This design was run with a modified .lib file in place of the original IHP SG13G2 PDK's. Gate delays, capacitances and power were changed (see the excerpt below), so these are not the results of the original IHP SG13G2. The PDK's .lef, .gds and wire RC files are unchanged.

`src/rtl/burst_tx.sv`:
```
`default_nettype none
// ============================================================================
//  Module   : burst_tx
//  Purpose  : Burst transmitter (initiator side of the RAM burst buffer).
//             Gathers BURST_LEN words from a valid/ready word source into a
//             local register buffer, waits for burst permission, then emits
//             the whole burst with m_valid_o high for BURST_LEN contiguous
//             cycles. A fixed idle gap follows every burst.
//  Ports    : clk           clock, all logic on rising edge
//             rst           synchronous reset, active-low
//             s_data_i      source word
//             s_valid_i     source word valid
//             s_ready_o     word accepted this cycle (combinational)
//             m_data_o      burst word to the buffer (registered)
//             m_valid_o     burst word valid (registered)
//             m_ready_i     buffer can take one whole burst
//             burst_done_o  one-cycle pulse after the last burst word
//  Revision : 1.0  initial release
// ============================================================================
module burst_tx #(
    parameter int DATABIT   = 32,
    parameter int BURST_LEN = 4,
    parameter int IDX_BIT   = 2,
    parameter int GAP_CYC   = 2,
    parameter int GAP_BIT   = 2
) (
    input  logic               clk,
    input  logic               rst,
    input  logic [DATABIT-1:0] s_data_i,
    input  logic               s_valid_i,
    output logic               s_ready_o,
    output logic [DATABIT-1:0] m_data_o,
    output logic               m_valid_o,
    input  logic               m_ready_i,
    output logic               burst_done_o
);

    localparam logic [1:0] c_ST_FILL = 2'd0;
    localparam logic [1:0] c_ST_WAIT = 2'd1;
    localparam logic [1:0] c_ST_SEND = 2'd2;
    localparam logic [1:0] c_ST_GAP  = 2'd3;

    localparam logic [IDX_BIT-1:0] c_IDX_LAST  = IDX_BIT'(BURST_LEN - 1);
    // Index of the second burst word. With a single-word burst there is no
    // second word, so SEND starts already wrapped to 0 and ends at once.
    localparam logic [IDX_BIT-1:0] c_IDX_SEND1 = (BURST_LEN == 1) ? '0 : IDX_BIT'(1);
    localparam logic [GAP_BIT-1:0] c_GAP_LOAD  = GAP_BIT'(GAP_CYC - 1);

    logic [1:0]         state_q, state_d;
    logic [IDX_BIT-1:0] idx_q, idx_d;
    logic [GAP_BIT-1:0] gap_q, gap_d;
    logic               m_valid_q, m_valid_d;
    logic [DATABIT-1:0] m_data_q, m_data_d;
    logic               done_q, done_d;
    logic [DATABIT-1:0] mem_q [BURST_LEN];

    logic               w_accept;
    logic [IDX_BIT-1:0] w_idx_inc;

    assign s_ready_o    = rst & (state_q == c_ST_FILL);
    assign w_accept     = s_valid_i & s_ready_o;
    assign m_data_o     = m_data_q;
    assign m_valid_o    = m_valid_q;
    assign burst_done_o = done_q;

    // Index increment with wrap at the last word, so idx stays within the buffer.
    assign w_idx_inc = (idx_q == c_IDX_LAST) ? '0 : idx_q + 1'b1;

    always_comb begin
        state_d   = state_q;
        idx_d     = idx_q;
        gap_d     = gap_q;
        m_valid_d = m_valid_q;
        m_data_d  = m_data_q;
        done_d    = 1'b0;
        case (state_q)
            c_ST_FILL: begin
                if (w_accept) begin
                    idx_d = w_idx_inc;
                    if (idx_q == c_IDX_LAST) begin
                        state_d = c_ST_WAIT;
                    end
                end
            end
            c_ST_WAIT: begin
                if (m_ready_i) begin
                    m_valid_d = 1'b1;
                    m_data_d  = mem_q[0];
                    idx_d     = c_IDX_SEND1;
                    state_d   = c_ST_SEND;
                end
            end
            c_ST_SEND: begin
                // idx wraps to 0 once the last word has been driven; that
                // wrap is the end-of-burst marker.
                if (idx_q == '0) begin
                    m_valid_d = 1'b0;
                    m_data_d  = '0;
                    done_d    = 1'b1;
                    idx_d     = '0;
                    gap_d     = c_GAP_LOAD;
                    state_d   = c_ST_GAP;
                end else begin
                    m_data_d = mem_q[idx_q];
                    idx_d    = w_idx_inc;
                end
            end
            c_ST_GAP: begin
                m_valid_d = 1'b0;
                if (gap_q == '0) begin
                    state_d = c_ST_FILL;
                end else begin
                    gap_d = gap_q - 1'b1;
                end
            end
            default: begin
                state_d = c_ST_FILL;
            end
        endcase
    end

    always_ff @(posedge clk) begin
        if (!rst) begin
            state_q   <= c_ST_FILL;
            idx_q     <= '0;
            gap_q     <= '0;
            m_valid_q <= 1'b0;
            m_data_q  <= '0;
            done_q    <= 1'b0;
        end else begin
            state_q   <= state_d;
            idx_q     <= idx_d;
            gap_q     <= gap_d;
            m_valid_q <= m_valid_d;
            m_data_q  <= m_data_d;
            done_q    <= done_d;
        end
    end

    // Buffer contents need no reset; writes are already gated by s_ready_o.
    always_ff @(posedge clk) begin
        if (w_accept) begin
            mem_q[idx_q] <= s_data_i;
        end
    end

endmodule
`default_nettype wire

```
`config.mk`:
```
export PLATFORM = ihp-sg13g2
export DESIGN_NAME = burst_tx
export DESIGN_NICKNAME = d
export VERILOG_FILES = /design/src/rtl/burst_tx.sv
export SDC_FILE = /design/constraint.sdc
export NUM_CORES = 1
export LEC_CHECK = 0
export ABC_CLOCK_PERIOD_IN_PS = 1500
export BUFFER_PORTS_ARGS = -buffer_cell sg13g2_buf_2
export CORE_ASPECT_RATIO = 0.5
export CORE_UTILIZATION = 37
export CTS_CLUSTER_DIAMETER = 150
export CTS_CLUSTER_SIZE = 5
export DETAILED_ROUTE_END_ITERATION = 8
export LIB_FILES = /design/modified/sg13g2_stdcell_typ_1p20V_25C.lib
export PLACE_DENSITY = 0.66
export RECOVER_POWER = 100
export REMOVE_ABC_BUFFERS = 1
export SYNTH_ARGS = -nofsm -noshare
export SYNTH_HDL_FRONTEND = slang
export SYNTH_SLANG_ARGS = --single-unit
```
`constraint.sdc`:
```
create_clock -name clk -period 1.5 [get_ports clk]
set_input_delay 0.375 -clock clk [delete_from_list [all_inputs] [get_ports clk]]
set_output_delay 0.375 -clock clk [all_outputs]
set_load 0.1 [all_outputs]
```
`ihp-sg13g2_excerpts/config.mk`:
```
# Excerpt of ihp-sg13g2/config.mk
# A value set with ?= is a default, which the design's own settings replace.
export DONT_USE_CELLS += \
sg13g2_lgcp_1 \
sg13g2_sighold \
sg13g2_slgcp_1 \
sg13g2_dfrbp_2
export CORE_MARGIN ?= 17.5
export PLACE_DENSITY ?= 0.65
export MIN_ROUTING_LAYER    ?= Metal2
export MAX_ROUTING_LAYER    ?= Metal5
```
`ihp-sg13g2_excerpts/tech.lef`:
```
# Excerpt of ihp-sg13g2/lef/sg13g2_tech.lef
LAYER Metal1
  TYPE ROUTING ;
  DIRECTION HORIZONTAL ;
  PITCH 0.42 ;
  WIDTH 0.16 ;
END Metal1
LAYER Metal2
  TYPE ROUTING ;
  DIRECTION VERTICAL ;
  PITCH 0.48 ;
  WIDTH 0.20 ;
END Metal2
LAYER Metal3
  TYPE ROUTING ;
  DIRECTION HORIZONTAL ;
  PITCH 0.42 ;
  WIDTH 0.20 ;
END Metal3
LAYER Metal4
  TYPE ROUTING ;
  DIRECTION VERTICAL ;
  PITCH 0.48 ;
  WIDTH 0.20 ;
END Metal4
LAYER Metal5
  TYPE ROUTING ;
  DIRECTION HORIZONTAL ;
  PITCH 0.42 ;
  WIDTH 0.20 ;
END Metal5
# Excerpt of ihp-sg13g2/lef/sg13g2_stdcell.lef
SITE CoreSite
  CLASS CORE ;
  SIZE 0.48 BY 3.78 ;
END CoreSite
```
`ihp-sg13g2_excerpts/setRC.tcl`:
```
# Excerpt of ihp-sg13g2/setRC.tcl
# Resistance in kohm and capacitance in pF, per um of wire. Final timing uses extracted values instead.
set_layer_rc -layer Metal2 -resistance 2.53519E-03 -capacitance 1.69121E-04
set_layer_rc -layer Metal3 -resistance 1.54329E-03 -capacitance 1.82832E-04
set_layer_rc -layer Metal4 -resistance 6.31424E-04 -capacitance 1.66454E-04
set_layer_rc -layer Metal5 -resistance 6.84051E-04 -capacitance 8.57431E-05
set_wire_rc -signal -resistance 2.07259E-03 -capacitance 1.73072E-04
set_wire_rc -clock -resistance 2.48603E-03 -capacitance 1.44812E-04
```
`ihp-sg13g2_excerpts/modified/cells.lib`:
```
/* modified .lib (not the original values) */
/* Excerpt of the modified library that the flow read. Cells: for some kinds of gate, the type with
   the most instances after synthesis of run 1. It also covers part of the worst setup path after
   synthesis of run 1. Delay tables are given for some arcs of that path, cut to the rows and
   columns near its slews and loads. Further tables are examples, with their first few index points
   only. Everything else is left out. */
/* /design/modified/sg13g2_stdcell_typ_1p20V_25C.lib (modified) */
library (sg13g2_stdcell_typ_1p20V_25C) {
  delay_model : table_lookup;
  capacitive_load_unit (1,pf);
  leakage_power_unit : "1pW";
  time_unit : "1ns";
  voltage_unit : "1V";
  input_threshold_pct_fall : 50;
  input_threshold_pct_rise : 50;
  nom_voltage : 1.2;
  output_threshold_pct_fall : 50;
  output_threshold_pct_rise : 50;
  slew_lower_threshold_pct_fall : 20;
  slew_lower_threshold_pct_rise : 20;
  slew_upper_threshold_pct_fall : 80;
  slew_upper_threshold_pct_rise : 80;
  power_lut_template (POWER_7x7ds1) {
    variable_1 : input_transition_time;
    variable_2 : total_output_net_capacitance;
  }
  lu_table_template (TIMING_DELAY_7x7ds1) {
    variable_1 : input_net_transition;
    variable_2 : total_output_net_capacitance;
  }
  power_lut_template (passive_POWER_7x1ds1) {
    variable_1 : input_transition_time;
  }
  cell (sg13g2_a21oi_1) {
    area : 9.072;
    cell_leakage_power : 105.319;
    pin (Y) {
      direction : "output";
      function : "!((A1*A2)+B1)";
      timing () {
        related_pin : "A1";
        timing_sense : negative_unate;
        timing_type : combinational;
        cell_rise (TIMING_DELAY_7x7ds1) {
          index_1 ("0.0186, 0.0966");
          index_2 ("0.001, 0.0234, 0.039");
          values ( \
            "0.0398737, 0.151898, 0.228426", \
            "0.0617506, 0.179488, 0.256376" \
          );
        }
      }
      internal_power () {
        related_pin : "B1";
        rise_power (POWER_7x7ds1) {
          index_1 ("0.0186, 0.0966, 0.174");
          index_2 ("0.001, 0.0234");
          values ( \
            "0.00235911, 0.00282981", \
            "0.00229658, 0.00256801", \
            "0.00245858, 0.00248748" \
          );
        }
      }
    }
    pin (A1) {
      direction : "input";
      capacitance : 0.00298378;
    }
    pin (A2) {
      direction : "input";
      capacitance : 0.003019;
    }
    pin (B1) {
      direction : "input";
      capacitance : 0.00284951;
    }
  }
  cell (sg13g2_and2_1) {
    area : 9.072;
    cell_leakage_power : 90.8226;
    pin (X) {
      direction : "output";
      function : "(A*B)";
      timing () {
        related_pin : "A";
        timing_sense : positive_unate;
        timing_type : combinational;
        cell_rise (TIMING_DELAY_7x7ds1) {
          index_1 ("0.0186, 0.0966");
          index_2 ("0.001, 0.0234");
          values ( \
            "0.0510491, 0.104013", \
            "0.0758351, 0.129549" \
          );
        }
      }
    }
    pin (A) {
      direction : "input";
      capacitance : 0.00211032;
    }
    pin (B) {
      direction : "input";
      capacitance : 0.00210498;
    }
  }
  cell (sg13g2_buf_1) {
    area : 7.2576;
    cell_leakage_power : 91.5631;
    pin (X) {
      direction : "output";
      function : "A";
      timing () {
        related_pin : "A";
        timing_sense : positive_unate;
        timing_type : combinational;
        cell_fall (TIMING_DELAY_7x7ds1) {
          index_1 ("0.0186, 0.0966, 0.174");
          index_2 ("0.0234, 0.039");
          values ( \
            "0.147811, 0.1956", \
            "0.194726, 0.242606", \
            "0.223946, 0.271975" \
          );
        }
      }
    }
    pin (A) {
      direction : "input";
      capacitance : 0.00201442;
    }
  }
  cell (sg13g2_buf_8) {
    area : 23.5872;
    pin (X) {
      direction : "output";
      function : "A";
      timing () {
        related_pin : "A";
        timing_sense : positive_unate;
        timing_type : combinational;
        cell_fall (TIMING_DELAY_7x7ds1) {
          index_1 ("0.0186, 0.0966");
          index_2 ("0.001, 0.1872, 0.312");
          values ( \
            "0.0863659, 0.17616, 0.225094", \
            "0.137271, 0.228723, 0.277739" \
          );
        }
      }
    }
    pin (A) {
      direction : "input";
      capacitance : 0.00762354;
    }
  }
  cell (sg13g2_dfrbpq_1) {
    area : 48.9888;
    cell_leakage_power : 342.046;
    pin (Q) {
      direction : "output";
      function : "IQ";
      timing () {
        related_pin : "CLK";
        timing_sense : non_unate;
        timing_type : rising_edge;
        cell_fall (TIMING_DELAY_7x7ds1) {
          index_1 ("0.0186, 0.0966");
          index_2 ("0.001, 0.0234");
          values ( \
            "0.203656, 0.276036", \
            "0.2533, 0.325846" \
          );
        }
      }
    }
    pin (CLK) {
      direction : "input";
      capacitance : 0.00329592;
      internal_power () {
        rise_power (passive_POWER_7x1ds1) {
          index_1 ("0.0186, 0.0966, 0.174");
          values ( \
            "0.0165702, 0.0159907, 0.0160303" \
          );
        }
      }
    }
    pin (D) {
      direction : "input";
      capacitance : 0.00168935;
    }
    pin (RESET_B) {
      direction : "input";
      capacitance : 0.00605313;
    }
    ff (IQ,IQN) {
      clear : "RESET_B'";
      clocked_on : "CLK";
      next_state : "D";
    }
  }
  cell (sg13g2_inv_1) {
    area : 5.4432;
    cell_leakage_power : 39.692;
    pin (Y) {
      direction : "output";
      function : "!(A)";
      timing () {
        related_pin : "A";
        timing_sense : negative_unate;
        timing_type : combinational;
        cell_rise (TIMING_DELAY_7x7ds1) {
          index_1 ("0.0186, 0.0966, 0.174");
          index_2 ("0.001, 0.0234");
          values ( \
            "0.0158348, 0.0653706", \
            "0.0306717, 0.0980818", \
            "0.0380837, 0.123993" \
          );
        }
      }
    }
    pin (A) {
      direction : "input";
      capacitance : 0.00240866;
    }
  }
  cell (sg13g2_mux2_1) {
    area : 18.144;
    cell_leakage_power : 241.412;
    pin (X) {
      direction : "output";
      function : "(!S*A0)+(S*A1)";
      timing () {
        related_pin : "A0";
        timing_sense : positive_unate;
        timing_type : combinational;
        cell_rise (TIMING_DELAY_7x7ds1) {
          index_1 ("0.0186, 0.0966");
          index_2 ("0.001, 0.0234, 0.039");
          values ( \
            "0.112756, 0.213546, 0.276899", \
            "0.163441, 0.264706, 0.328197" \
          );
        }
      }
      internal_power () {
        related_pin : "S";
        rise_power (POWER_7x7ds1) {
          index_1 ("0.0186, 0.0966");
          index_2 ("0.001, 0.0234");
          values ( \
            "0.0100752, 0.0104977", \
            "0.00997383, 0.0103749" \
          );
        }
      }
    }
    pin (A0) {
      direction : "input";
      capacitance : 0.00330885;
    }
    pin (A1) {
      direction : "input";
      capacitance : 0.00343269;
    }
    pin (S) {
      direction : "input";
      capacitance : 0.00600987;
    }
  }
  cell (sg13g2_nand2_1) {
    area : 7.2576;
    cell_leakage_power : 64.9965;
    pin (Y) {
      direction : "output";
      function : "!(A*B)";
      timing () {
        related_pin : "A";
        timing_sense : negative_unate;
        timing_type : combinational;
        cell_rise (TIMING_DELAY_7x7ds1) {
          index_1 ("0.0186, 0.0966");
          index_2 ("0.001, 0.0234");
          values ( \
            "0.0331683, 0.126816", \
            "0.0638102, 0.189089" \
          );
        }
      }
    }
    pin (A) {
      direction : "input";
      capacitance : 0.00239532;
    }
    pin (B) {
      direction : "input";
      capacitance : 0.00247184;
    }
  }
  cell (sg13g2_nor2_1) {
    area : 7.2576;
    cell_leakage_power : 77.1189;
    pin (Y) {
      direction : "output";
      function : "!(A+B)";
    }
    pin (A) {
      direction : "input";
      capacitance : 0.00270621;
    }
    pin (B) {
      direction : "input";
      capacitance : 0.00259796;
    }
  }
  cell (sg13g2_nor3_1) {
    area : 9.072;
    pin (Y) {
      direction : "output";
      function : "!(A+B+C)";
      timing () {
        related_pin : "A";
        timing_sense : negative_unate;
        timing_type : combinational;
        cell_rise (TIMING_DELAY_7x7ds1) {
          index_1 ("0.0966, 0.174");
          index_2 ("0.0648, 0.108");
          values ( \
            "0.712758, 1.11713", \
            "0.736288, 1.14076" \
          );
        }
      }
    }
    pin (A) {
      direction : "input";
      capacitance : 0.00267977;
    }
    pin (B) {
      direction : "input";
      capacitance : 0.00268981;
    }
    pin (C) {
      direction : "input";
      capacitance : 0.0025799;
    }
  }
  cell (sg13g2_o21ai_1) {
    area : 9.072;
    cell_leakage_power : 145.636;
    pin (Y) {
      direction : "output";
      function : "!((A1+A2)*B1)";
      timing () {
        related_pin : "A1";
        timing_sense : negative_unate;
        timing_type : combinational;
        cell_rise (TIMING_DELAY_7x7ds1) {
          index_1 ("0.0186, 0.0966");
          index_2 ("0.001, 0.0234, 0.039");
          values ( \
            "0.05481, 0.183374, 0.271407", \
            "0.0781856, 0.209946, 0.298211" \
          );
        }
      }
    }
    pin (A1) {
      direction : "input";
      capacitance : 0.00354013;
    }
    pin (A2) {
      direction : "input";
      capacitance : 0.00350763;
    }
    pin (B1) {
      direction : "input";
      capacitance : 0.00337011;
    }
  }
  cell (sg13g2_tiehi) {
    area : 7.2576;
    cell_leakage_power : 73.7439;
    pin (L_HI) {
      direction : "output";
      function : "1";
    }
  }
}
```
The following results are with the modified .lib, not the original.
Use of the excerpt's cells after synthesis of run 1
Cells by type
  dfrbpq_1: count 170, total area 8328.1 µm²
  mux2_1: count 130, total area 2358.7 µm²
  a21oi_1: count 37, total area 335.7 µm²
  nor2_1: count 37, total area 268.5 µm²
  nand2_1: count 36, total area 261.3 µm²
  o21ai_1: count 34, total area 308.4 µm²
  buf_1: count 15, total area 108.9 µm²
  buf_8: count 6, total area 141.5 µm²
  nor3_1: count 5, total area 45.4 µm²
  and2_1: count 4, total area 36.3 µm²
  inv_1: count 4, total area 21.8 µm²
  tiehi: count 1, total area 7.3 µm²
  other types (15): count 78, total area 2182.7 µm²
  all cells: count 557, total area 14404.5 µm²

Cell delays on the worst setup path before layout of run 1
No wires, ideal clock.
Start of the path
  path kind: flip-flop to output port
  clock arrival at the launching flip-flop: 0.0000 ns
Arc by arc
  dfrbpq_1: arc CLK->Q, transitions rise->fall, slew at the input 0.0000 ns, fanout 1, output load 0.0075 pF, cell delay 0.2128 ns, output arrival 0.2128 ns
  buf_8: arc A->X, transitions fall->fall, slew at the input 0.0437 ns, fanout 9, output load 0.0318 pF, cell delay 0.1177 ns, output arrival 0.3305 ns
  buf_1: arc A->X, transitions fall->fall, slew at the input 0.0386 ns, fanout 10, output load 0.0299 pF, cell delay 0.1799 ns, output arrival 0.5104 ns
  nor3_1: arc A->Y, transitions fall->rise, slew at the input 0.1362 ns, fanout 1, output load 0.1000 pF, cell delay 1.0543 ns, output arrival 1.5647 ns
End of the path
  data arrival time: 1.5647 ns
  required time: 1.1250 ns
  path slack: -0.4397 ns

The following results are with the modified .lib, not the original.
==> impl_summary.log, run 1 <==
INFO  metric outcome = complete, but fails checks
INFO  metric violations = max-fanout violations, negative setup slack
INFO  metric grt_setup_unrepaired = true
INFO  metric ant_nets = 0
INFO  metric tns = -0.01842 ns
INFO  metric timing.critical_path.slowest_cell_delay = 0.27 ns
INFO  metric first_global_vias = 5468
INFO  metric timing.critical_path.from_type = register
INFO  metric finClkSkew = 0.006726 ns
INFO  metric post_synth.cell_area_avg = 25.86 sq um
INFO  metric synthMostInstantiatedCell = sg13g2_dfrbpq_1
INFO  metric fin_crit_sh = 100.5%
INFO  metric cp_data_required_time = 1.74 ns
INFO  metric final_core_util = 52.48%
INFO  metric wire_length_of_the_first_global_routing_pass = 39540 microns
INFO  metric synth_top_flop_cell = sg13g2_dfrbpq_1
INFO  metric slowest_stage = sg13g2_dfrbpq_2
INFO  metric fillCellCount = between 1.5k and 2k
INFO  metric die_w = 314.0 microns
INFO  metric crit_path_cell_trace = buf_8 > inv_4 > nand2b_2 > nor4_2 > buf_8 > buf_16 > mux2_1
INFO  metric vias_per_cell = 5.462
INFO  metric power.density_cell_area = 1062 nW/um^2
INFO  metric finalMaxSlewViolations = 0
INFO  metric grt_max_degree = 17
INFO  metric vdd.ir_drop.worst = 0.009669 V
INFO  metric synth.cells.most_frequent = sg13g2_dfrbpq_1, sg13g2_mux2_1, sg13g2_a21oi_1, sg13g2_nor2_1, sg13g2_nand2_1
INFO  metric critPathArrivalTime = 1.74 ns
INFO  metric wl_metal4 = 281 microns
INFO  metric place_congestion = between 0.4 and 0.5
INFO  metric clock-root-buffer = sg13g2_buf_16
INFO  metric cts-hold-fix-buffers = 0
INFO  metric hp-class = in -> reg
INFO  metric setup.worst_path.end_class = register
INFO  metric placement_rows = 36
INFO  metric synth_area_leaders = sg13g2_dfrbpq_1, sg13g2_mux2_1, sg13g2_mux4_1
INFO  metric reg2reg_from = state_q[0]$_SDFFE_PN0P_
INFO  metric insertedDiodeCount = 0
INFO  metric cap_violations = 0
INFO  metric floorplan.die.height = 174.5 microns
INFO  metric critical_path.max_fanout = 8
INFO  metric min_period = 1.508 ns
INFO  metric ios = 71
INFO  metric post_route_drc = 0
INFO  metric detail_route.first_pass.iterations = 4
INFO  metric setup_slack = -0.007529 ns
INFO  metric filler_free_cell_count_of_the_finished_design = around 900
INFO  metric netlist_instances = 557
INFO  metric globalRoute.totalOverflow = 0
INFO  metric cts_htree_levels = 5
INFO  metric cts_tree = done
INFO  metric detailedRoute.firstIterationViolations = 184
INFO  metric yosysWarnings = 1
INFO  metric grt_antenna_before_repair = 0
INFO  metric drive_above_1_share = between 20% and 30%
INFO  metric numClockSinks = 170
INFO  metric route.final.wire_length = 25490 microns
INFO  metric min-delay-start = s_data_i[12]
INFO  metric dpl_worst_slack = -0.2791 ns
INFO  metric tritoncts.num_buffers = 49
INFO  metric worstSetupPathType = reg -> reg
INFO  metric timing_hold_violations_final = 0
INFO  metric clk_latency = around 0.40 ns
INFO  metric post_synth_design_cell_area = 14400 sq um
INFO  metric netlist.area_leader.share = 57.82%
INFO  metric buffer_ports.inserted = 70
INFO  metric critPathLaunch = state_q[0]$_SDFFE_PN0P_
INFO  metric yosys.cell_types.count = 27
INFO  metric crit_top_cell = sg13g2_buf_8
INFO  metric path_clk_slew = 0.03 ns
INFO  metric relative_slew_slack = 88.07%
INFO  metric route.vias.total = 4938
INFO  metric design.die.area = 54810 sq um
INFO  metric reported_leakage_power = 1.552 uW
INFO  metric well_tap_count = 0
INFO  metric measured_slew_at_the_worst_slew_check_pin = 0.2992 ns
INFO  metric initial_core_util = 38.02%
INFO  metric synthDominantAreaCellType = sg13g2_dfrbpq_1
INFO  metric finalHoldWorstSlack = 0.2958 ns
INFO  metric route.layer.metal2.wl = 15160 microns
INFO  metric post_drt_wl_per_cell = 28.19 microns
INFO  metric sequential_share_of_the_synthesized_area = between 50 and 60%
INFO  metric core_area = 37880 sq um
INFO  metric finalNetCount = 932
INFO  metric setup_viol = 6
INFO  metric path_delay_family = buffers and inverters
INFO  metric ys_seq_elements = 170
INFO  metric max-clock-path-buffers = 3
INFO  metric area_delta_synth_final = 38.01%
INFO  metric grtUsageTotal = approximately 6.2%
INFO  metric achievable-frequency = 0.6633 GHz
INFO  metric wl_metal3 = 10040 microns
INFO  metric cp_buf_inv_count = 4
INFO  metric dpl.cell_count = 831
INFO  metric fanout_violations = 1
INFO  metric detailed_place_hpwl = about 18000 microns
## final timing paths
check                                 to  slack, ns  depth (start not counted)
hold reg to reg    gap_q[1]$_SDFFE_PN0P_       0.35                          1
setup reg to reg  mem_q[1][20]$_DFFE_PP_     -0.008                          7
setup / recovery  mem_q[1][20]$_DFFE_PP_     -0.008                          7
hold / removal    mem_q[0][12]$_DFFE_PP_       0.30                          2
## per-stage QoR
step	total power [uW]	area [sq um]
floorplan	12170	14710
global placement	12520	16750
detailed placement	12560	16760
CTS	21100	19290
global route	21540	19880
finish	21110	19880
## metal layers
metal   track usage (%)  part of all wire (%)
Metal2            16.04                    59
Metal4                0                   1.1
Metal5                0                     0
Metal3            9.430                    39
## registers in the layout, summed over array words and instances, names as in the netlist, named ones only
name	count
burst_done_o	1
gap_q	2
idx_q	2
m_data_o	32
m_valid_o	1
mem_q	128
state_q	2
## repair_timing
action	CTS	global route
gates resized for setup	18	55
cloned	0	0
endpoints found under the setup margin	10	151
setup buffers	6	9
pin swaps	2	7
## power breakdown
| group | internal [uW] | switching (uW) |
|---|---|---|
| clock | 6800 | 1770 |
| sequential | 10800 | 363 |
| combinational | 912 | 438 |
## cells in the final DEF, fill, tap and decap left out, types with 10 or more instances in the layout
cell	n
sg13g2_dfrbpq_1	168
sg13g2_buf_4	10
sg13g2_nand2_2	21
sg13g2_mux2_1	130
sg13g2_nor2_1	36
sg13g2_nand2_1	17
sg13g2_buf_1	27
sg13g2_a21oi_1	34
sg13g2_buf_8	37
sg13g2_mux4_1	32
sg13g2_o21ai_1	34
sg13g2_buf_2	80
sg13g2_tiehi	170
sg13g2_buf_16	69
## cells by family after synthesis
| family | count (synthesis) | share of synthesized area [%] |
|---|---|---|
| multiplexers | 162 | 24.84 |
| AND/OR/NAND/NOR | 98 | 5.744 |
| buffers and inverters | 50 | 6.626 |
| AO/OA/AOI/OAI | 76 | 4.925 |
| flip-flops | 170 | 57.82 |
| other | 1 | 0.05038 |
## area by class of cell
| class | instances | area [sq um] | area share, % |
|---|---|---|---|
| Multi-Input combinational cell | 336 | 5213 | 26.22 |
| Sequential cell | 170 | 8332 | 41.91 |
| Timing Repair Buffer | 164 | 2702 | 13.59 |
| Clock buffer | 59 | 2368 | 11.91 |
| Inverter | 5 | 32.66 | 0.1643 |
| Tie cell | 170 | 1234 | 6.206 |
(Power assumes the default switching activity.)
==> run 2: changes to the inputs <==
--- a/config.mk
+++ b/config.mk
@@ -5,11 +5,8 @@
 export SDC_FILE = /design/constraint.sdc
 export NUM_CORES = 1
 export LEC_CHECK = 0
-export ABC_CLOCK_PERIOD_IN_PS = 1500
 export BUFFER_PORTS_ARGS = -buffer_cell sg13g2_buf_2
-export CORE_ASPECT_RATIO = 0.5
 export CORE_UTILIZATION = 37
-export CTS_CLUSTER_DIAMETER = 150
 export CTS_CLUSTER_SIZE = 5
 export DETAILED_ROUTE_END_ITERATION = 8
 export LIB_FILES = /design/modified/sg13g2_stdcell_typ_1p20V_25C.lib
The following results are with the modified .lib, not the original.
==> run 2 against run 1 <==
Net effect:
- cell area decreased by 2.5%
- worst setup slack got worse by 0.085 ns
- sequential share of layout area increased by 1.1 points
- critical path type is now reg -> out
- the flow still finishes with violations (max-fanout violations, negative setup slack)
- sequential cell count unchanged
- routed wire length decreased by 1.6%
- total power decreased by 11%
- die area decreased by 1.5%
==> impl_summary.log, run 2 (same netlist as run 1, synthesis figures left out) <==
INFO  metric outcome = complete, but fails checks
INFO  metric violations = max-fanout violations, negative setup slack
INFO  metric path_clk_slew = 0.04 ns (about the same)
INFO  metric cts_tree = done
INFO  metric relative_slew_slack = 88.34% (+0.28 points)
INFO  metric final_common_cell = sg13g2_tiehi
INFO  metric finClkSkew = 0.008565 ns (+0.001839 ns)
INFO  metric switching_share = 12.22% (+0.051 points)
INFO  metric wl_metal4 = 82 microns (-71%)
INFO  metric wl_metal3 = 11210 microns (+12%)
INFO  metric well_tap_count = 0 (unchanged)
INFO  metric timing_hold_violations_final = 0 (unchanged)
INFO  metric max-clock-path-buffers = 3 (unchanged)
INFO  metric hp-class = in -> reg
INFO  metric route.vias.total = 4884 (-1.1%)
INFO  metric floorplan.die.height = 232.3 microns (+33%)
INFO  metric post_drt_wl_per_cell = 27.60 microns (-2.1%)
INFO  metric setup.reg_to_reg.worst_slack = -0.07 ns (-0.06 ns)
INFO  metric placement_rows = 51 (+42%)
INFO  metric initial_core_util = 37.97% (-0.055 points)
INFO  metric setup.worst_path.end_class = primary output
INFO  metric power.density_cell_area = 966.3 nW/um^2 (-9.0%)
INFO  metric internal_power = 16430 uW (-11%)
INFO  metric setup_slack = -0.09258 ns (-0.08505 ns)
INFO  metric grt_setup_unrepaired = true
INFO  metric post_route_drc = 0 (unchanged)
INFO  metric min_period = 1.593 ns (+0.08505 ns)
INFO  metric vdd.ir_drop.worst = 0.009223 V (-4.6%)
INFO  metric die_w = 232.3 microns (-26%)
INFO  metric cp_data_required_time = 1.12 ns (-0.62 ns)
INFO  metric cap_violations = 0 (unchanged)
INFO  metric ant_nets = 0 (unchanged)
INFO  metric route.layer.metal2.wl = 13800 microns (-9.0%)
INFO  metric achievable-frequency = 0.6279 GHz (-5.3%)
INFO  metric cts_htree_levels = 5 (unchanged)
INFO  metric design.die.area = 53970 sq um (-1.5%)
INFO  metric min-delay-start = s_data_i[3]
INFO  metric detailed_place_hpwl = 18430 microns (+1.1%)
INFO  metric buffer_ports.inserted = 70 (unchanged)
INFO  metric grt_antenna_before_repair = 0 (unchanged)
INFO  metric dpl_worst_slack = -0.2892 ns (-0.01017 ns)
INFO  metric numClockSinks = 170 (unchanged)
INFO  metric critPathLaunch = state_q[0]$_SDFFE_PN0P_
INFO  metric clock-root-buffer = sg13g2_buf_8
INFO  metric drive_above_1_share = 23.21% (-2.3 points)
INFO  metric setup_viol = 44 (+38)
INFO  metric fillCellCount = 2010 (+5.2%)
INFO  metric place_congestion = 0.4705 (+4.7%)
INFO  metric detailedRoute.firstIterationViolations = 215 (+17%)
INFO  metric critical_path.max_fanout = 5 (-3)
INFO  metric wire_length_of_the_first_global_routing_pass = 38510 microns (-2.6%)
INFO  metric final_core_util = 51.07% (-1.4 points)
INFO  metric critPathArrivalTime = 1.22 ns (-0.52 ns)
INFO  metric core_area = 37940 sq um (+0.14%)
INFO  metric fin_crit_sh = 106.2% (+5.7 points)
INFO  metric combinationalPowerShare = 7.3% (+0.9 points)
INFO  metric detail_route.first_pass.iterations = 4 (unchanged)
INFO  metric area_delta_synth_final = 34.50%
INFO  metric finalMaxSlewViolations = 0 (unchanged)
INFO  metric vias_per_cell = 5.373 (-1.6%)
INFO  metric worstSetupPathType = reg -> out
INFO  metric first_global_vias = 5502 (+0.62%)
INFO  metric tritoncts.num_buffers = 49 (unchanged)
INFO  metric cts-hold-fix-buffers = 0 (unchanged)
INFO  metric route.final.wire_length = 25090 microns (-1.6%)
INFO  metric globalRoute.totalOverflow = 0 (unchanged)
INFO  metric timing.critical_path.from_type = register
INFO  metric grt_max_degree = 17 (unchanged)
INFO  metric fanout_violations = 1 (unchanged)
INFO  metric clock_power_share = 33.1% (-7.5 points)
INFO  metric insertedDiodeCount = 0 (unchanged)
INFO  metric reported_leakage_power = 1.570 uW (+1.2%)
INFO  metric power_switching = 2287 uW (-11%)
INFO  metric power_frac_seq = 59.6% (+6.6 points)
INFO  metric reg2reg_from = state_q[0]$_SDFFE_PN0P_
INFO  metric measured_slew_at_the_worst_slew_check_pin = 0.2922 ns (-0.006960 ns)
INFO  metric ios = 71 (unchanged)
INFO  metric clk_latency = 0.52 ns (+0.12 ns)
INFO  metric grtUsageTotal = 6.272% (+0.069 points)
INFO  metric largest-register = mem_q
INFO  metric largest_register_ff_count = 128 (unchanged)
INFO  metric mostFrequentLayoutCells = sg13g2_tiehi, sg13g2_dfrbpq_1, sg13g2_mux2_1
INFO  metric finalNetCount = 937 (+0.54%)
[run 2: cell types whose count changed in the layout (fill, tap and decap cells not counted), moves of 4 or more]
cell	previous run	this run
sg13g2_buf_2	80	47
sg13g2_buf_1	27	31
sg13g2_nand2_1	17	36
sg13g2_buf_8	37	75
sg13g2_buf_16	69	37
sg13g2_buf_4	10	38
sg13g2_nand2_2	21	2
[run 2: worst max-delay path: stages (launching register included)]
cell and delay (ns):
sg13g2_dfrbpq_2 0.26, sg13g2_buf_8 0.11, sg13g2_nor3_2 0.15, sg13g2_buf_16 0.18
[run 2: metal layers]
layer,part of all wire (%),global-route usage (%),up-vias
Metal1,-,-,2701
Metal4,0.33,0,0
Metal2,55,14.94,2162
Metal3,45,10.57,21
Metal5,0,0,-
[run 2: layout make-up]
| type | count | area [sq um] | share of cell area (%) |
|---|---|---|---|
| Sequential cell | 170 | 8334 | 43.01 |
| Multi-Input combinational cell | 336 | 5127 | 26.47 |
| Timing Repair Buffer | 169 | 3001 | 15.49 |
| Clock buffer | 59 | 1649 | 8.513 |
| Tie cell | 170 | 1234 | 6.368 |
| Inverter | 5 | 29.03 | 0.1498 |
[run 2: path summary, 6_finish.rpt]
check,end,cells past startpoint
worst max-delay path,s_ready_o,3
worst min register to register,gap_q[1]$_SDFFE_PN0P_,1
worst min-delay path,mem_q[0][3]$_DFFE_PP_,2
worst max register to register,mem_q[1][28]$_DFFE_PP_,7
[run 2: through the flow]
step | hold WS, ns | power [uW] | setup TNS [ns] | instances | area [sq um]
floorplan | 0.3260 | 12170 | -191.94 | 681 | 14710
global placement | 0.3430 | 12530 | -24.91 | 835 | 16810
detailed placement | 0.3536 | 12560 | -27.19 | 835 | 16810
CTS | 0.1464 | 18720 | -0.6538 | 898 | 18650
global route | 0.1374 | 19140 | -11.40 | 909 | 19370
finish | 0.1711 | 18720 | -1.403 | 909 | 19370
[run 2: what timing repair did]
action,in CTS,in global routing
setup endpoints to repair,40,171
gates resized for setup,27,65
gates cloned,0,0
pin swaps,1,5
hold endpoints to repair,0,0
setup buffers,5,11
[run 2: power groups by stage]
stage | Sequential [uW] | Combinational (uW) | Clock [uW]
3_5_place_dp | 11300 | 1280 | 0
3_3_place_gp | 11300 | 1270 | 0
6_report | 11200 | 1360 | 6200
4_1_cts | 11200 | 1310 | 6250
2_1_floorplan | 11200 | 963 | 0
5_1_grt | 11200 | 1460 | 6460
==> run 3: changes to the inputs <==
--- a/config.mk
+++ b/config.mk
@@ -6,12 +6,12 @@
 export NUM_CORES = 1
 export LEC_CHECK = 0
 export BUFFER_PORTS_ARGS = -buffer_cell sg13g2_buf_2
+export CORE_ASPECT_RATIO = 1.4
 export CORE_UTILIZATION = 37
 export CTS_CLUSTER_SIZE = 5
 export DETAILED_ROUTE_END_ITERATION = 8
 export LIB_FILES = /design/modified/sg13g2_stdcell_typ_1p20V_25C.lib
 export PLACE_DENSITY = 0.66
-export RECOVER_POWER = 100
 export REMOVE_ABC_BUFFERS = 1
 export SYNTH_ARGS = -nofsm -noshare
 export SYNTH_HDL_FRONTEND = slang
The following results are with the modified .lib, not the original.
==> run 3 against run 2 <==
Net effect:
- the run still ends with max-fanout violations, negative setup slack unresolved
- combinational power decreased by 4%
- fmax increased by 0.97%
- global-route usage increased by 0.16 points
- critical path depth unchanged
- critical endpoint unchanged
- sequential share of layout area increased by 0.65 points
- worst hold slack improved by 0.0084 ns
- sequential cell count unchanged
- sequential power about the same
- die area increased by 0.36%
==> impl_summary.log, run 3 (same netlist as run 1, synthesis figures left out) <==
INFO  metric outcome = complete, but fails checks
INFO  metric violations = max-fanout violations, negative setup slack
INFO  metric buffer_ports.inserted = 70 (unchanged)
INFO  metric fillCellCount = 2086 (+3.8%)
INFO  metric crit_reg_reg_endpoint = mem_q[1][29]$_DFFE_PP_
INFO  metric globalRoute.totalOverflow = 0 (unchanged)
INFO  metric path_clk_slew = 0.04 ns (about the same)
INFO  metric place_congestion = 0.4731 (+0.55%)
INFO  metric min_period = 1.577 ns (-0.01535 ns)
INFO  metric insertedDiodeCount = 0 (unchanged)
INFO  metric die_w = 201.8 microns (-13%)
INFO  metric drive_above_1_share = 22.41% (-0.81 points)
INFO  metric finalMaxSlewViolations = 0 (unchanged)
INFO  metric area_delta_synth_final = 32.50%
INFO  metric placement_rows = 61 (+20%)
INFO  metric fin_crit_sh = 105.1% (-1.0 points)
INFO  metric core_area = 38290 sq um (+0.94%)
INFO  metric worstSetupPathType = reg -> out
INFO  metric timing_hold_violations_final = 0 (unchanged)
INFO  metric setup_viol = 3 (-93%)
INFO  metric critical_path.max_fanout = 2 (-3)
INFO  metric wire_length_of_the_first_global_routing_pass = 39380 microns (+2.3%)
INFO  metric min_to = mem_q[0][26]$_DFFE_PP_
INFO  metric numClockSinks = 170 (unchanged)
INFO  metric finClkSkew = 0.005802 ns (-0.002764 ns)
INFO  metric relative_slew_slack = 86.11% (-2.2 points)
INFO  metric setup.reg_to_reg.worst_slack = -0.01 ns (+0.06 ns)
INFO  metric cts_tree = done
INFO  metric dpl_worst_slack = -0.2038 ns (+0.08548 ns)
INFO  metric well_tap_count = 0 (unchanged)
INFO  metric min-delay-start = s_data_i[26]
INFO  metric reg2reg_from = state_q[1]$_SDFFE_PN0P_
INFO  metric route.final.wire_length = 25490 microns (+1.6%)
INFO  metric cap_violations = 0 (unchanged)
INFO  metric finalNetCount = 934 (-0.32%)
INFO  metric design.die.area = 54160 sq um (+0.36%)
INFO  metric tns = -0.08728 ns (+1.316 ns)
INFO  metric largest-register = mem_q
INFO  metric first_global_vias = 5385 (-2.1%)
INFO  metric vias_per_cell = 5.375 (about the same)
INFO  metric largest_register_ff_count = 128 (unchanged)
INFO  metric route.vias.total = 4870 (-0.29%)
INFO  metric cts_htree_levels = 5 (unchanged)
INFO  metric finalHoldWorstSlack = 0.1796 ns (+0.008447 ns)
INFO  metric detail_route.first_pass.iterations = 4 (unchanged)
INFO  metric floorplan.die.height = 268.5 microns (+16%)
INFO  metric clk_latency = 0.52 ns (about the same)
INFO  metric detailed_place_hpwl = 18620 microns (+1.0%)
INFO  metric reported_leakage_power = 1.607 uW (+2.3%)
INFO  metric wl_metal4 = 263 microns (+220%)
INFO  metric route.layer.metal2.wl = 15020 microns (+8.8%)
INFO  metric mostFrequentLayoutCells = sg13g2_tiehi, sg13g2_dfrbpq_1, sg13g2_mux2_1
INFO  metric achievable-frequency = 0.6340 GHz (+0.97%)
INFO  metric setup_slack = -0.07722 ns (+0.01535 ns)
INFO  metric tritoncts.num_buffers = 49 (unchanged)
INFO  metric timing.critical_path.from_type = register
INFO  metric grtUsageTotal = 6.437% (+0.16 points)
INFO  metric ios = 71 (unchanged)
INFO  metric cp_data_required_time = 1.12 ns (about the same)
INFO  metric post_route_drc = 0 (unchanged)
INFO  metric wl_metal3 = 10210 microns (-8.9%)
INFO  metric measured_slew_at_the_worst_slew_check_pin = 0.3483 ns (+0.05606 ns)
INFO  metric hp-class = in -> reg
INFO  metric grt_max_degree = 17 (unchanged)
INFO  metric final_common_cell = sg13g2_tiehi
INFO  metric detailedRoute.firstIterationViolations = 182 (-15%)
INFO  metric max-clock-path-buffers = 3 (unchanged)
INFO  metric min_path_cells = 2 (unchanged)
INFO  metric ff2ff_path_depth = 6 (-1)
INFO  metric initial_core_util = 37.61% (-0.35 points)
INFO  metric power.density_cell_area = 978.2 nW/um^2 (+1.2%)
INFO  metric vdd.ir_drop.worst = 0.007312 V (-21%)
INFO  metric grt_antenna_before_repair = 0 (unchanged)
INFO  metric setup.worst_path.end_class = primary output
INFO  metric critPathArrivalTime = 1.20 ns (-0.02 ns)
INFO  metric fanout_violations = 1 (unchanged)
INFO  metric grt_setup_unrepaired = true
INFO  metric clock-root-buffer = sg13g2_buf_8
INFO  metric post_drt_wl_per_cell = 28.13 microns (+1.9%)
INFO  metric ant_nets = 0 (unchanged)
[run 3: cell count changes in the layout (fill, tap and decap cells not counted)]
cell            before  now
sg13g2_buf_16       37   31
sg13g2_a21oi_2       0    1
sg13g2_buf_8        75   73
sg13g2_a21oi_1      37   36
sg13g2_buf_1        31   37
sg13g2_buf_4        38   36
sg13g2_and2_2        1    0
sg13g2_and2_1        3    4
sg13g2_nand2_1      36   35
sg13g2_buf_2        47   48
sg13g2_nand2_2       2    3
[run 3: report_power, final]
group / switching (uW) / total [uW] / internal (uW)
clock network: 1530 / 6210 / 4680
registers: 355 / 11200 / 10800
logic: 405 / 1300 / 890
total: 2290 / 18700 / 16400
[run 3: metrics by stage]
stage | instances | total power (uW) | util (%) | area [sq um]
after floorplan | 681 | 12170 | - | 14710
after global placement | 825 | 12510 | 44.03 | 16860
after detailed placement | 825 | 12540 | 44.03 | 16860
after CTS | 891 | 18720 | 48.91 | 18730
after global routing | 906 | 19110 | 49.84 | 19090
final | 906 | 18670 | 49.84 | 19090
[run 3: worst max-delay path by stage]
stage,startpoint,end,slack (ns)
CTS,state_q[1]$_SDFFE_PN0P_,s_ready_o,-0.12
finish,state_q[1]$_SDFFE_PN0P_,s_ready_o,-0.08
global placement,s_valid_i,mem_q[2][7]$_DFFE_PP_,-0.20
detailed placement,s_valid_i,mem_q[0][20]$_DFFE_PP_,-0.20
global route,state_q[1]$_SDFFE_PN0P_,s_ready_o,-0.15
floorplan,state_q[1]$_SDFFE_PN0P_,m_data_o[0]$_SDFFE_PN0P_,-1.27
[run 3: final cells by class]
class / count / area [sq um] / share of cell area [%]
sequential: 170 / 8334 / 43.66
multi-input combinational: 336 / 5135 / 26.90
timing repair buffer: 166 / 2705 / 14.17
clock buffer: 59 / 1649 / 8.641
tie: 170 / 1234 / 6.464
inverter: 5 / 29.03 / 0.1521
[run 3: repair_timing]
item | 4_1_cts | 5_1_grt
endpoints found under the setup margin | 16 | 173
setup buffers | 7 | 15
pin swaps | 2 | 3
gates resized for setup | 26 | 38
hold buffers | 0 | 0
[run 3: worst max-delay path: stages (launching register included)]
cell	delay, ns
sg13g2_dfrbpq_2	0.25
sg13g2_buf_8	0.11
sg13g2_nor3_2	0.15
sg13g2_buf_16	0.18
[run 3: routing by layer]
metal   up-vias  share of wire (%)  track usage [%]
Metal5        -                  0                0
Metal4        0                1.0                0
Metal3       43                 40            9.392
Metal2     2122                 59            17.25
Metal1     2705                  -                -
